File: config.mk
export PLATFORM = asap7
export DESIGN_NAME = sequence_generator_fsm
export DESIGN_NICKNAME = d
export VERILOG_FILES = /design/src/rtl/sequence_generator_fsm.sv
export SDC_FILE = /design/constraint.sdc
export NUM_CORES = 1
export LEC_CHECK = 0
export BUFFER_PORTS_ARGS = -buffer_cell BUFx2_ASAP7_75t_R
export CORE_MARGIN = 1.2
export CORE_UTILIZATION = 55
export CORNER = TC
export CTS_CLUSTER_DIAMETER = 25
export DETAILED_ROUTE_END_ITERATION = 12
export PLACE_DENSITY = 0.74
export SLEW_MARGIN = 20
export SYNTH_ARGS = -nofsm -noshare
export SYNTH_HDL_FRONTEND = slang
export SYNTH_SLANG_ARGS = --single-unit
File: constraint.sdc
# times in ps, capacitances in fF
create_clock -name clock -period 370 [get_ports clock]
set_input_delay 18.5 -clock clock [delete_from_list [all_inputs] [get_ports clock]]
set_output_delay 18.5 -clock clock [all_outputs]
set_load 1 [all_outputs]
File: src/rtl/sequence_generator_fsm.sv
// Serial MSB-first pattern generator with optional repeats separated by one-cycle gaps.
// First bit one cycle after the start edge; no backpressure, start is ignored while busy.
module sequence_generator_fsm #(
    parameter int PAT_W = 8,
    parameter int LEN_W = 4,
    parameter int CNT_W = 4
) (
    input  logic             clock,
    input  logic             reset,
    input  logic             start,
    input  logic [PAT_W-1:0] pattern,
    input  logic [LEN_W-1:0] pat_len,
    input  logic [CNT_W-1:0] repeat_cnt,
    output logic             sequence_out,
    output logic             bit_valid,
    output logic             frame_start,
    output logic             busy,
    output logic             done
);

    typedef enum logic [1:0] {
        S_IDLE  = 2'd0,
        S_SHIFT = 2'd1,
        S_GAP   = 2'd2,
        S_DONE  = 2'd3
    } state_t;

    localparam logic [LEN_W-1:0] LP_MAX_LEN = LEN_W'(PAT_W);

    state_t             r_state;
    state_t             w_next;
    logic [PAT_W-1:0]   r_pat;
    logic [PAT_W-1:0]   r_shift;
    logic [LEN_W-1:0]   r_len;
    logic [LEN_W-1:0]   r_bit_cnt;
    logic [CNT_W-1:0]   r_rep;

    logic [LEN_W-1:0]   w_eff_len;
    logic [PAT_W-1:0]   w_aligned;
    logic               w_launch;
    logic               w_last_bit;

    // Oversized lengths clamp to the full pattern; left-align so the first bit sits at the MSB.
    assign w_eff_len  = (pat_len > LP_MAX_LEN) ? LP_MAX_LEN : pat_len;
    assign w_aligned  = pattern << (LP_MAX_LEN - w_eff_len);
    assign w_launch   = start && (pat_len != '0);
    assign w_last_bit = (r_bit_cnt == '0);

    always_ff @(posedge clock or posedge reset) begin
        if (reset) begin
            r_state <= S_IDLE;
        end else begin
            r_state <= w_next;
        end
    end

    always_comb begin
        w_next = S_IDLE;
        case (r_state)
            S_IDLE:  w_next = w_launch ? S_SHIFT : S_IDLE;
            S_SHIFT: begin
                if (!w_last_bit)
                    w_next = S_SHIFT;
                else if (r_rep == '0)
                    w_next = S_DONE;
                else
                    w_next = S_GAP;
            end
            S_GAP:   w_next = S_SHIFT;
            S_DONE:  w_next = S_IDLE;
            default: w_next = S_IDLE;
        endcase
    end

    always_ff @(posedge clock or posedge reset) begin
        if (reset) begin
            r_pat     <= '0;
            r_shift   <= '0;
            r_len     <= '0;
            r_bit_cnt <= '0;
            r_rep     <= '0;
        end else begin
            case (r_state)
                S_IDLE: begin
                    if (w_launch) begin
                        r_pat     <= w_aligned;
                        r_shift   <= w_aligned;
                        r_len     <= w_eff_len;
                        r_bit_cnt <= w_eff_len - LEN_W'(1);
                        r_rep     <= repeat_cnt;
                    end
                end
                S_SHIFT: begin
                    r_shift <= r_shift << 1;
                    if (!w_last_bit)
                        r_bit_cnt <= r_bit_cnt - LEN_W'(1);
                    else if (r_rep != '0)
                        r_rep <= r_rep - CNT_W'(1);
                end
                S_GAP: begin
                    r_shift   <= r_pat;
                    r_bit_cnt <= r_len - LEN_W'(1);
                end
                default: begin
                end
            endcase
        end
    end

    always_comb begin
        sequence_out = 1'b0;
        bit_valid    = 1'b0;
        frame_start  = 1'b0;
        busy         = (r_state != S_IDLE);
        done         = (r_state == S_DONE);
        if (r_state == S_SHIFT) begin
            sequence_out = r_shift[PAT_W-1];
            bit_valid    = 1'b1;
            frame_start  = (r_bit_cnt == r_len - LEN_W'(1));
        end
    end

endmodule

==> results.toml, run 1 <==
[run_status]
outcome = "completed"

[clock_network]
cts_root_buffer = "BUFx2"
clock_path_buffers = 2
worstSkewPairLatency_ps = 51
tritoncts = "built"
h-tree-depth = 2
post_cts_resized = 0
path_clk_slew_ps = 31
clock-sinks = 30
postCtsSetupBuffers = 0
cts_buffers = 5

[setup_path]
critPathCaptureType = "output port"
ff2ff_path_depth = 6
rr_endpoint = "r_bit_cnt[1]"
required_ps = 352
arrival_ps = 329
reg2reg_from = "r_state[0]"
reg2reg_slack_ps = 62
crit_type = "flip-flop to output port"
critPathLaunchType = "flip-flop"
crit_fanout = 20

[route]
wl_per_cell_um = 1.74
vias = 2315
routed_wl_um = 601
drt_pass1_iterations = 3
viasPerCell = 6.69
ant_nets = 0
drc = 0
first_iter_violations = 47

[pwr]
total_leakage_power_nw = 32.1
p_sw_share_pct = 32.6
internal_power_uw = 98.8
pwr-share-seq_pct = 43.0
pwr-share-clk_pct = 39.1
switching_power_uw = 47.8
powerDensity_nw_per_um2 = 4010
comb_power_share_pct = 17.9
ir_drop_mv = 0.933

[yosys]
ys.flop_type = "DFFASRHQNx1"
synth.distinct_cells = 35
synth-seq-cells = 30
syn_inst = 236
ys.warnings.count = 1
postSynth.asyncResetShare_pct = 100
synth_area_um2 = 31.7
synth.avg_cell_area_um2 = 0.134
ys_seq_area_share_pct = 35.9

[place]
portBuffers = 23
routabilityCongestion = 0.561
place_inst = 333
dp_hpwl_um = 466

[timing]
finalHoldViolCount = 0
fin_crit_sh_pct = 93.9
relSlewSlack_pct = 71.6
max_freq_mhz = 2880
setup_viol = 0
worst_pin_slew_ps = 90.9
slew_violations = 0
hold_ws_ps = 1.42
period_needed_ps = 348
rsz0062_at_grt = "no"
fin_worst_skew_ps = 4.94
tns_ps = 0

[floorplan]
die_y_um = 9.99
dieWidth_um = 9.99
row_count = 27
die_area_um2 = 99.8
core_um2 = 54.7
start_util_pct = 57.9
ioPinCount = 24

[finish]
n_fill_cell = 331
antenna_cells = 0
drive_gt1_share_pct = 33.9
layout_commonest_cell = "BUFx2"
final-seq-area_um2 = 11.4
fin_nets = 311
multiInputGateArea_um2 = 17.7
area_growth_syn_to_layout_pct = 15.5
final_cell_mix = "34 x BUFx2, 30 x DFFASRHQNx1, 30 x TIEHIx1"
final_cells = 346

[global_route]
grt-ovfl-total = 0
grt_pass1_vias = 2183
grt_start_max_net_pins = 21
grt.total_usage_pct = 7.75
grt_pass1_wl_um = 1000

[hold_path]
hold_class = "primary input to flip-flop"
whs_endpoint = "r_rep[1]"
hold_depth = 4
hold_start = "repeat_cnt[1]"

[job]
max_cap_viol_count = 0
routing by layer:
layer / global-route usage [%] / vias to the layer above / share of wire, % / wire length, um
M5: 2.08 / 0 / 2.3 / 14
M6: 0 / 0 / 0 / 0
M7: 0 / - / 0 / 0
M3: 15.4 / 122 / 48 / 291
M2: 18.1 / 1269 / 41 / 248
M4: 2.08 / 15 / 8.0 / 48
M1: - / 909 / - / -
registers in the layout (all words and copies together), names as in the netlist:
name,cells
r_pat,8
r_shift,8
r_bit_cnt,4
r_len,4
r_rep,4
r_state,2
power groups by stage:
stage / Clock, mW / Combinational, mW / Sequential, mW
2_1_floorplan: 0 / 0.0192 / 0.0651
3_3_place_gp: 0 / 0.0241 / 0.0651
6_report: 0.0574 / 0.0262 / 0.0630
5_1_grt: 0.0610 / 0.0279 / 0.0629
4_1_cts: 0.0578 / 0.0262 / 0.0630
3_5_place_dp: 0 / 0.0251 / 0.0651
synthesized netlist by cell type (all sizes together), types with 2 or more instances:
cell / n / area share, %
AO21: 24 / 6.6
OA211: 11 / 4.0
XOR2: 6 / 3.0
NOR2: 9 / 2.5
AND3: 16 / 4.8
AND2: 9 / 2.7
OA22: 3 / 1.4
OR3: 14 / 3.9
AOI22: 5 / 2.3
INV: 26 / 3.7
AO32: 4 / 1.5
BUF: 16 / 4.4
NAND2: 12 / 3.3
OAI21: 6 / 2.2
AND4: 3 / 0.97
AO221: 2 / 0.92
OR2: 3 / 1.1
OA21: 14 / 4.5
OAI22: 4 / 1.8
XNOR2: 5 / 2.5
AOI21: 7 / 2.6
DFFASRHQN: 30 / 36
kinds of logic (layout without fill, tap and decap cells):
family,count (synthesis),count (layout),share of synthesized area [%]
other,1,30,0.138
AOI/OAI and AO/OA,84,84,30.2
DFF,30,30,35.9
and+or+nand+nor,68,68,20.1
buffers and inverters,42,69,8.10
xor gates and xnor gates,11,11,5.57
final cells by class:
type / count / share of cell area, %
Clock inverter: 1 / 0.199
Timing Repair Buffer: 36 / 7.77
Inverter: 26 / 3.23
Sequential cell: 30 / 31.1
Multi-Input combinational cell: 163 / 48.4
Tap cell: 54 / 4.30
Clock buffer: 6 / 1.47
Tie cell: 30 / 3.59
per-stage QoR:
| step | power [mW] | utilization [%] | setup WS, ps | cell area, um2 |
|---|---|---|---|---|
| floorplan | 0.0843 | - | 88.6 | 33.0 |
| global placement | 0.0892 | 64.4 | 68.3 | 35.3 |
| detailed placement | 0.0901 | 65.0 | 64.8 | 35.5 |
| CTS | 0.147 | 66.9 | 20.5 | 36.6 |
| global route | 0.152 | 66.9 | 9.22 | 36.6 |
| finish | 0.147 | 66.9 | 22.4 | 36.6 |
how the worst max path moves through the flow:
| stage | startpoint | end | slack (ps) | cells past startpoint |
|---|---|---|---|---|
| 6_report | r_state[0] | frame_start | 22 | 6 |
| 2_1_floorplan | r_state[0] | r_bit_cnt[1] | 89 | 7 |
| 3_5_place_dp | r_state[0] | r_bit_cnt[1] | 65 | 6 |
| 4_1_cts | r_state[0] | frame_start | 21 | 6 |
| 5_1_grt | r_state[0] | frame_start | 9 | 6 |
| 3_3_place_gp | r_state[0] | r_bit_cnt[1] | 68 | 6 |
critical path, stage by stage (launching register included):
cell,delay [ps]
DFFASRHQNx1,88
INVx2,35
NAND2x1,16
BUFx3,39
INVx2,32
AND5x1,44
BUFx2,21
timing repair:
action / in CTS / in global routing
setup endpoints to repair: 0 / 0
hold buffers: 6 / 0
hold endpoints to repair: 11 / 0
Note: power is estimated with default switching activity, not from simulation.
==> inputs of run 2 (changes only) <==
==> constraint.sdc (replaced) <==
# times in ps, capacitances in fF
create_clock -name clock -period 370 [get_ports clock]
set_input_delay 18.5 -clock clock [delete_from_list [all_inputs] [get_ports clock]]
set_output_delay 18.5 -clock clock [all_outputs]
set_load 10 [all_outputs]
==> run 2 against run 1 <==
Against the previous run:
- core utilization rose by 1.1 points
- via count rose by 0.95%
- sequential share of layout area fell by 0.52 points
- routed wire length fell by 3.5%
- worst hold slack improved by 3.8 ps
- clock skew fell by 0.53 ps
- sequential cell count did not move
- combinational power barely moved
- non-clock buffer count rose by 5
- die area did not move
- first-iteration DRC count fell by 40%
- sequential power barely moved
==> results.toml, run 2 (synthesized netlist as in run 1, its figures left out) <==
[pwr]
pwr-share-seq_pct = 39.5
p_sw_share_pct = 30.7
internal_power_uw = 110
total_leakage_power_nw = 33.2
pwr-share-clk_pct = 43.9
comb_power_share_pct = 16.6
switching_power_uw = 48.9
total_power_uw = 159
powerDensity_nw_per_um2 = 4280
ir_drop_mv = 1.56

[timing]
rsz0062_at_grt = "no"
setup_viol = 0
worst_pin_slew_ps = 90.8
period_needed_ps = 348
fin_worst_skew_ps = 4.41
finalHoldViolCount = 0
slew_violations = 0
fin_crit_sh_pct = 94.0
max_freq_mhz = 2880
tns_ps = 0
relSlewSlack_pct = 71.6

[clock_network]
worstSkewPairLatency_ps = 51
tritoncts = "built"
path_clk_slew_ps = 31
clock-sinks = 30
h-tree-depth = 2
cts_root_buffer = "BUFx2"
clock_path_buffers = 2
cts_buffers = 5
post_cts_resized = 0

[floorplan]
dieWidth_um = 9.99
die_area_um2 = 99.8
ioPinCount = 24
start_util_pct = 57.9
die_y_um = 9.99
row_count = 27
core_um2 = 54.7

[setup_path]
required_ps = 352
ff2ff_path_depth = 7
rr_endpoint = "r_bit_cnt[1]"
critPathCaptureType = "output port"
reg2reg_from = "r_state[0]"
reg2reg_slack_ps = 64
worstPathCellList = "INVx2 -> NAND2x1 -> BUFx3 -> INVx2 -> AND5x1 -> BUFx2"
crit_type = "flip-flop to output port"
crit_fanout = 20
arrival_ps = 329
crit_slowest_cell = "DFFASRHQNx1"
worst_path_largest_cell_delay_ps = 74
critPathLaunchType = "flip-flop"
cp_common_cell = "INVx2"

[route]
ant_nets = 0
first_iter_violations = 28
wl_per_cell_um = 1.65
drt_pass1_iterations = 4
routed_wl_um = 580
viasPerCell = 6.64
vias = 2337
drc = 0

[finish]
antenna_cells = 0
n_fill_cell = 331
drive_gt1_share_pct = 35.2
layout_commonest_cell = "BUFx2"
area_growth_syn_to_layout_pct = 17.5
reg_top3 = "r_pat (8), r_shift (8)"
final_cells = 352
final_cell_mix = "36 x BUFx2, 30 x DFFASRHQNx1, 30 x TIEHIx1"
fin_nets = 316

[global_route]
grt.total_usage_pct = 7.47
grt_pass1_wl_um = 959
grt-ovfl-total = 0
grt_pass1_vias = 2181
grt_start_max_net_pins = 21

[run_status]
outcome = "completed"

[place]
routabilityCongestion = 0.555
place_inst = 333
dp_hpwl_um = 457
portBuffers = 23

[hold_path]
hold_depth = 3
hold_start = "repeat_cnt[0]"
hold_class = "primary input to flip-flop"
whs_endpoint = "r_rep[0]"

[job]
max_cap_viol_count = 0
==> run 2: worst max-delay path by stage <==
| stage | to | start | depth (start not counted) |
|---|---|---|---|
| CTS | frame_start | r_state[0] | 6 |
| floorplan | frame_start | r_state[0] | 6 |
| finish | frame_start | r_state[0] | 6 |
| global placement | r_shift[4] | pat_len[3] | 7 |
| global route | frame_start | r_state[0] | 6 |
| detailed placement | r_bit_cnt[1] | r_state[0] | 6 |
==> run 2: repair_timing <==
item                                    4_1_cts  5_1_grt
endpoints found under the setup margin        0        1
hold buffers                                  6        2
setup buffers                                 0        3
endpoints found under the hold margin        10        2
==> run 2: routing by layer <==
metal  global-route usage (%)  vias to the layer above  wire length (um)
M3                       14.6                      144               280
M4                       3.06                       12                62
M5                       1.70                        0                11
M2                       17.0                     1261               226
M6                          0                        0                 0
M7                          0                        -                 0
M1                          -                      920                 -
==> run 2: critical path, delay by kind of cell (launching register included) <==
family	cells	cell delay, ps
buf+inv	4	138
simple gates	2	59
flops	1	74
==> run 2: final cells by class <==
class	count	area (um2)	area share [%]
clock inverter	1	0.0875	0.235
multi-input combinational	163	17.7	47.6
tie	30	1.31	3.53
sequential	30	11.4	30.6
tap	54	1.57	4.23
timing repair buffer	41	3.25	8.73
clock buffer	7	0.744	2.00
inverter	26	1.18	3.17
==> run 2: power groups by stage <==
stage                     Clock [mW]  Sequential [mW]  Combinational [mW]
after floorplan                    0           0.0651              0.0192
after global placement             0           0.0651              0.0241
after detailed placement           0           0.0651              0.0250
after CTS                     0.0707           0.0630              0.0260
after global routing          0.0737           0.0629              0.0281
final                         0.0699           0.0630              0.0265
==> run 2: stage by stage <==
step           util, %  area [um2]  worst slack (ps)  hold WS (ps)
2_1_floorplan        -        33.0              71.0          26.3
3_3_place_gp      64.4        35.3              68.7          45.4
3_5_place_dp      65.0        35.5              66.3          36.0
4_1_cts           67.3        36.8              6.00        0.0470
5_1_grt           68.0        37.2              8.72          3.02
6_report          68.0        37.2              22.3          5.18
==> inputs of run 3 (changes only) <==
==> constraint.sdc (replaced) <==
# times in ps, capacitances in fF
create_clock -name clock -period 410 [get_ports clock]
set_input_delay 20.5 -clock clock [delete_from_list [all_inputs] [get_ports clock]]
set_output_delay 20.5 -clock clock [all_outputs]
set_load 10 [all_outputs]
==> run 3 against run 2 <==
Against the previous run:
- worst hold slack lost 2.0 ps
- core utilization shrank 1.5 points
- setup slack gained 1.7 ps
- die area stayed put
- clock skew increased by 0.67 ps
- sequential share of layout area grew 0.67 points
- sequential power shrank 9.7%
- clock power is 27% lower
==> results.toml, run 3 (synthesized netlist as in run 1, its figures left out) <==
[setup_path]
required_ps = 390
crit_fanout = 20
critPathLaunchType = "flip-flop"
crit_type = "flip-flop to output port"
critPathCaptureType = "output port"
arrival_ps = 366

[floorplan]
die_y_um = 9.99
start_util_pct = 57.9
die_area_um2 = 99.8
ioPinCount = 24
dieWidth_um = 9.99
core_um2 = 54.7
row_count = 27

[finish]
fin_util_pct = 66.6
antenna_cells = 0
final_cell_mix = "34 x BUFx2, 30 x DFFASRHQNx1, 30 x TIEHIx1"
layout_commonest_cell = "BUFx2"
area_growth_syn_to_layout_pct = 15.0
reg_top3 = "r_pat (8), r_shift (8)"
fin_nets = 309
drive_gt1_share_pct = 33.4
n_fill_cell = 333

[place]
dpl_worst_slack_ps = 80.0
routabilityCongestion = 0.555
portBuffers = 23
dp_hpwl_um = 472

[timing]
setup_viol = 0
period_needed_ps = 386
max_freq_mhz = 2590
fin_crit_sh_pct = 94.1
worst_pin_slew_ps = 100
slew_violations = 0
relSlewSlack_pct = 68.7
tns_ps = 0
layout_setup_ws_ps = 24.0
rsz0062_at_grt = "no"
fin_worst_skew_ps = 5.09
finalHoldViolCount = 0

[global_route]
grt_start_max_net_pins = 21
grt.total_usage_pct = 7.75
grt_pass1_wl_um = 999
grt-ovfl-total = 0
grt_pass1_vias = 2142

[route]
ant_nets = 0
first_iter_violations = 46
routed-wl-m3_um = 294
viasPerCell = 6.87
routed_wl_um = 612
drt_pass1_iterations = 2
wl_per_cell_um = 1.78
vias = 2362
wl_m2_um = 241
m4_length_um = 62
drc = 0

[clock_network]
post_cts_resized = 0
path_clk_slew_ps = 31
h-tree-depth = 2
clock_path_buffers = 2
clock-sinks = 30
hold_buffers = 5
cts_root_buffer = "BUFx2"
cts_buffers = 5
tritoncts = "built"
worstSkewPairLatency_ps = 51
postCtsSetupBuffers = 0

[pwr]
total_leakage_power_nw = 31.7
powerDensity_nw_per_um2 = 3610
comb_power_share_pct = 18.2
switching_power_uw = 42.3
p_sw_share_pct = 32.2
internal_power_uw = 89.1
total_power_uw = 132
pwr-share-clk_pct = 38.6
pwr-share-seq_pct = 43.2
ir_drop_mv = 1.10

[run_status]
outcome = "completed"

[hold_path]
hold_class = "primary input to flip-flop"

[job]
max_cap_viol_count = 0
run 3: changes by cell type in the layout (fill, tap and decap cells not counted):
cell    before  now
BUFx2       36   34
INVx3        0    1
BUFx10       1    0
INVx4        1    0
BUFx3        8    3
run 3: worst paths after layout:
path | start | slack (ps) | end | cells past startpoint
max reg2reg | r_state[0] | 76 | r_shift[6] | 7
min in group asynchronous | reset | 16 | r_bit_cnt[2] | 4
min | repeat_cnt[1] | 3 | r_rep[1] | 4
max | r_state[0] | 24 | frame_start | 6
max in group asynchronous | reset | 327 | r_pat[3] | 5
min reg2reg | r_pat[5] | 57 | r_pat[5] | 1
run 3: per-layer routing:
layer / share of wire (%) / GRT usage [%] / vias to the layer above
M6: 0 / 0 / 0
M5: 2.1 / 1.87 / 0
M3: 48 / 15.0 / 130
M4: 10 / 2.45 / 14
M7: 0 / 0 / -
M1: - / - / 905
M2: 39 / 18.4 / 1313
run 3: area by class of cell:
cell class	instances	area [um2]	area share, %
Multi-Input combinational cell	163	17.7	48.6
Sequential cell	30	11.4	31.2
Timing Repair Buffer	34	2.67	7.33
Tap cell	54	1.57	4.32
Tie cell	30	1.31	3.60
Inverter	26	1.18	3.24
Clock buffer	6	0.539	1.48
Clock inverter	1	0.0729	0.200
run 3: critical path: stages, from the launching register on:
cell,delay (ps)
DFFASRHQNx1,99
INVx2,41
NAND2x1,17
BUFx3,41
INVx2,33
AND5x1,43
BUFx2,38
run 3: power by group through the flow:
stage                     Combinational, mW  Clock, mW  Sequential [mW]
after floorplan                      0.0173          0           0.0588
after global placement               0.0219          0           0.0588
after detailed placement             0.0227          0           0.0587
after CTS                            0.0235     0.0518           0.0568
after global routing                 0.0252     0.0539           0.0568
final                                0.0239     0.0507           0.0569
run 3: through the flow:
stage / cell area [um2] / hold WS, ps / cells
after floorplan: 33.0 / 28.3 / 265
after global placement: 35.1 / 46.8 / 329
after detailed placement: 35.4 / 40.1 / 331
after CTS: 36.3 / 1.30 / 343
after global routing: 36.4 / 1.16 / 344
final: 36.4 / 3.20 / 344
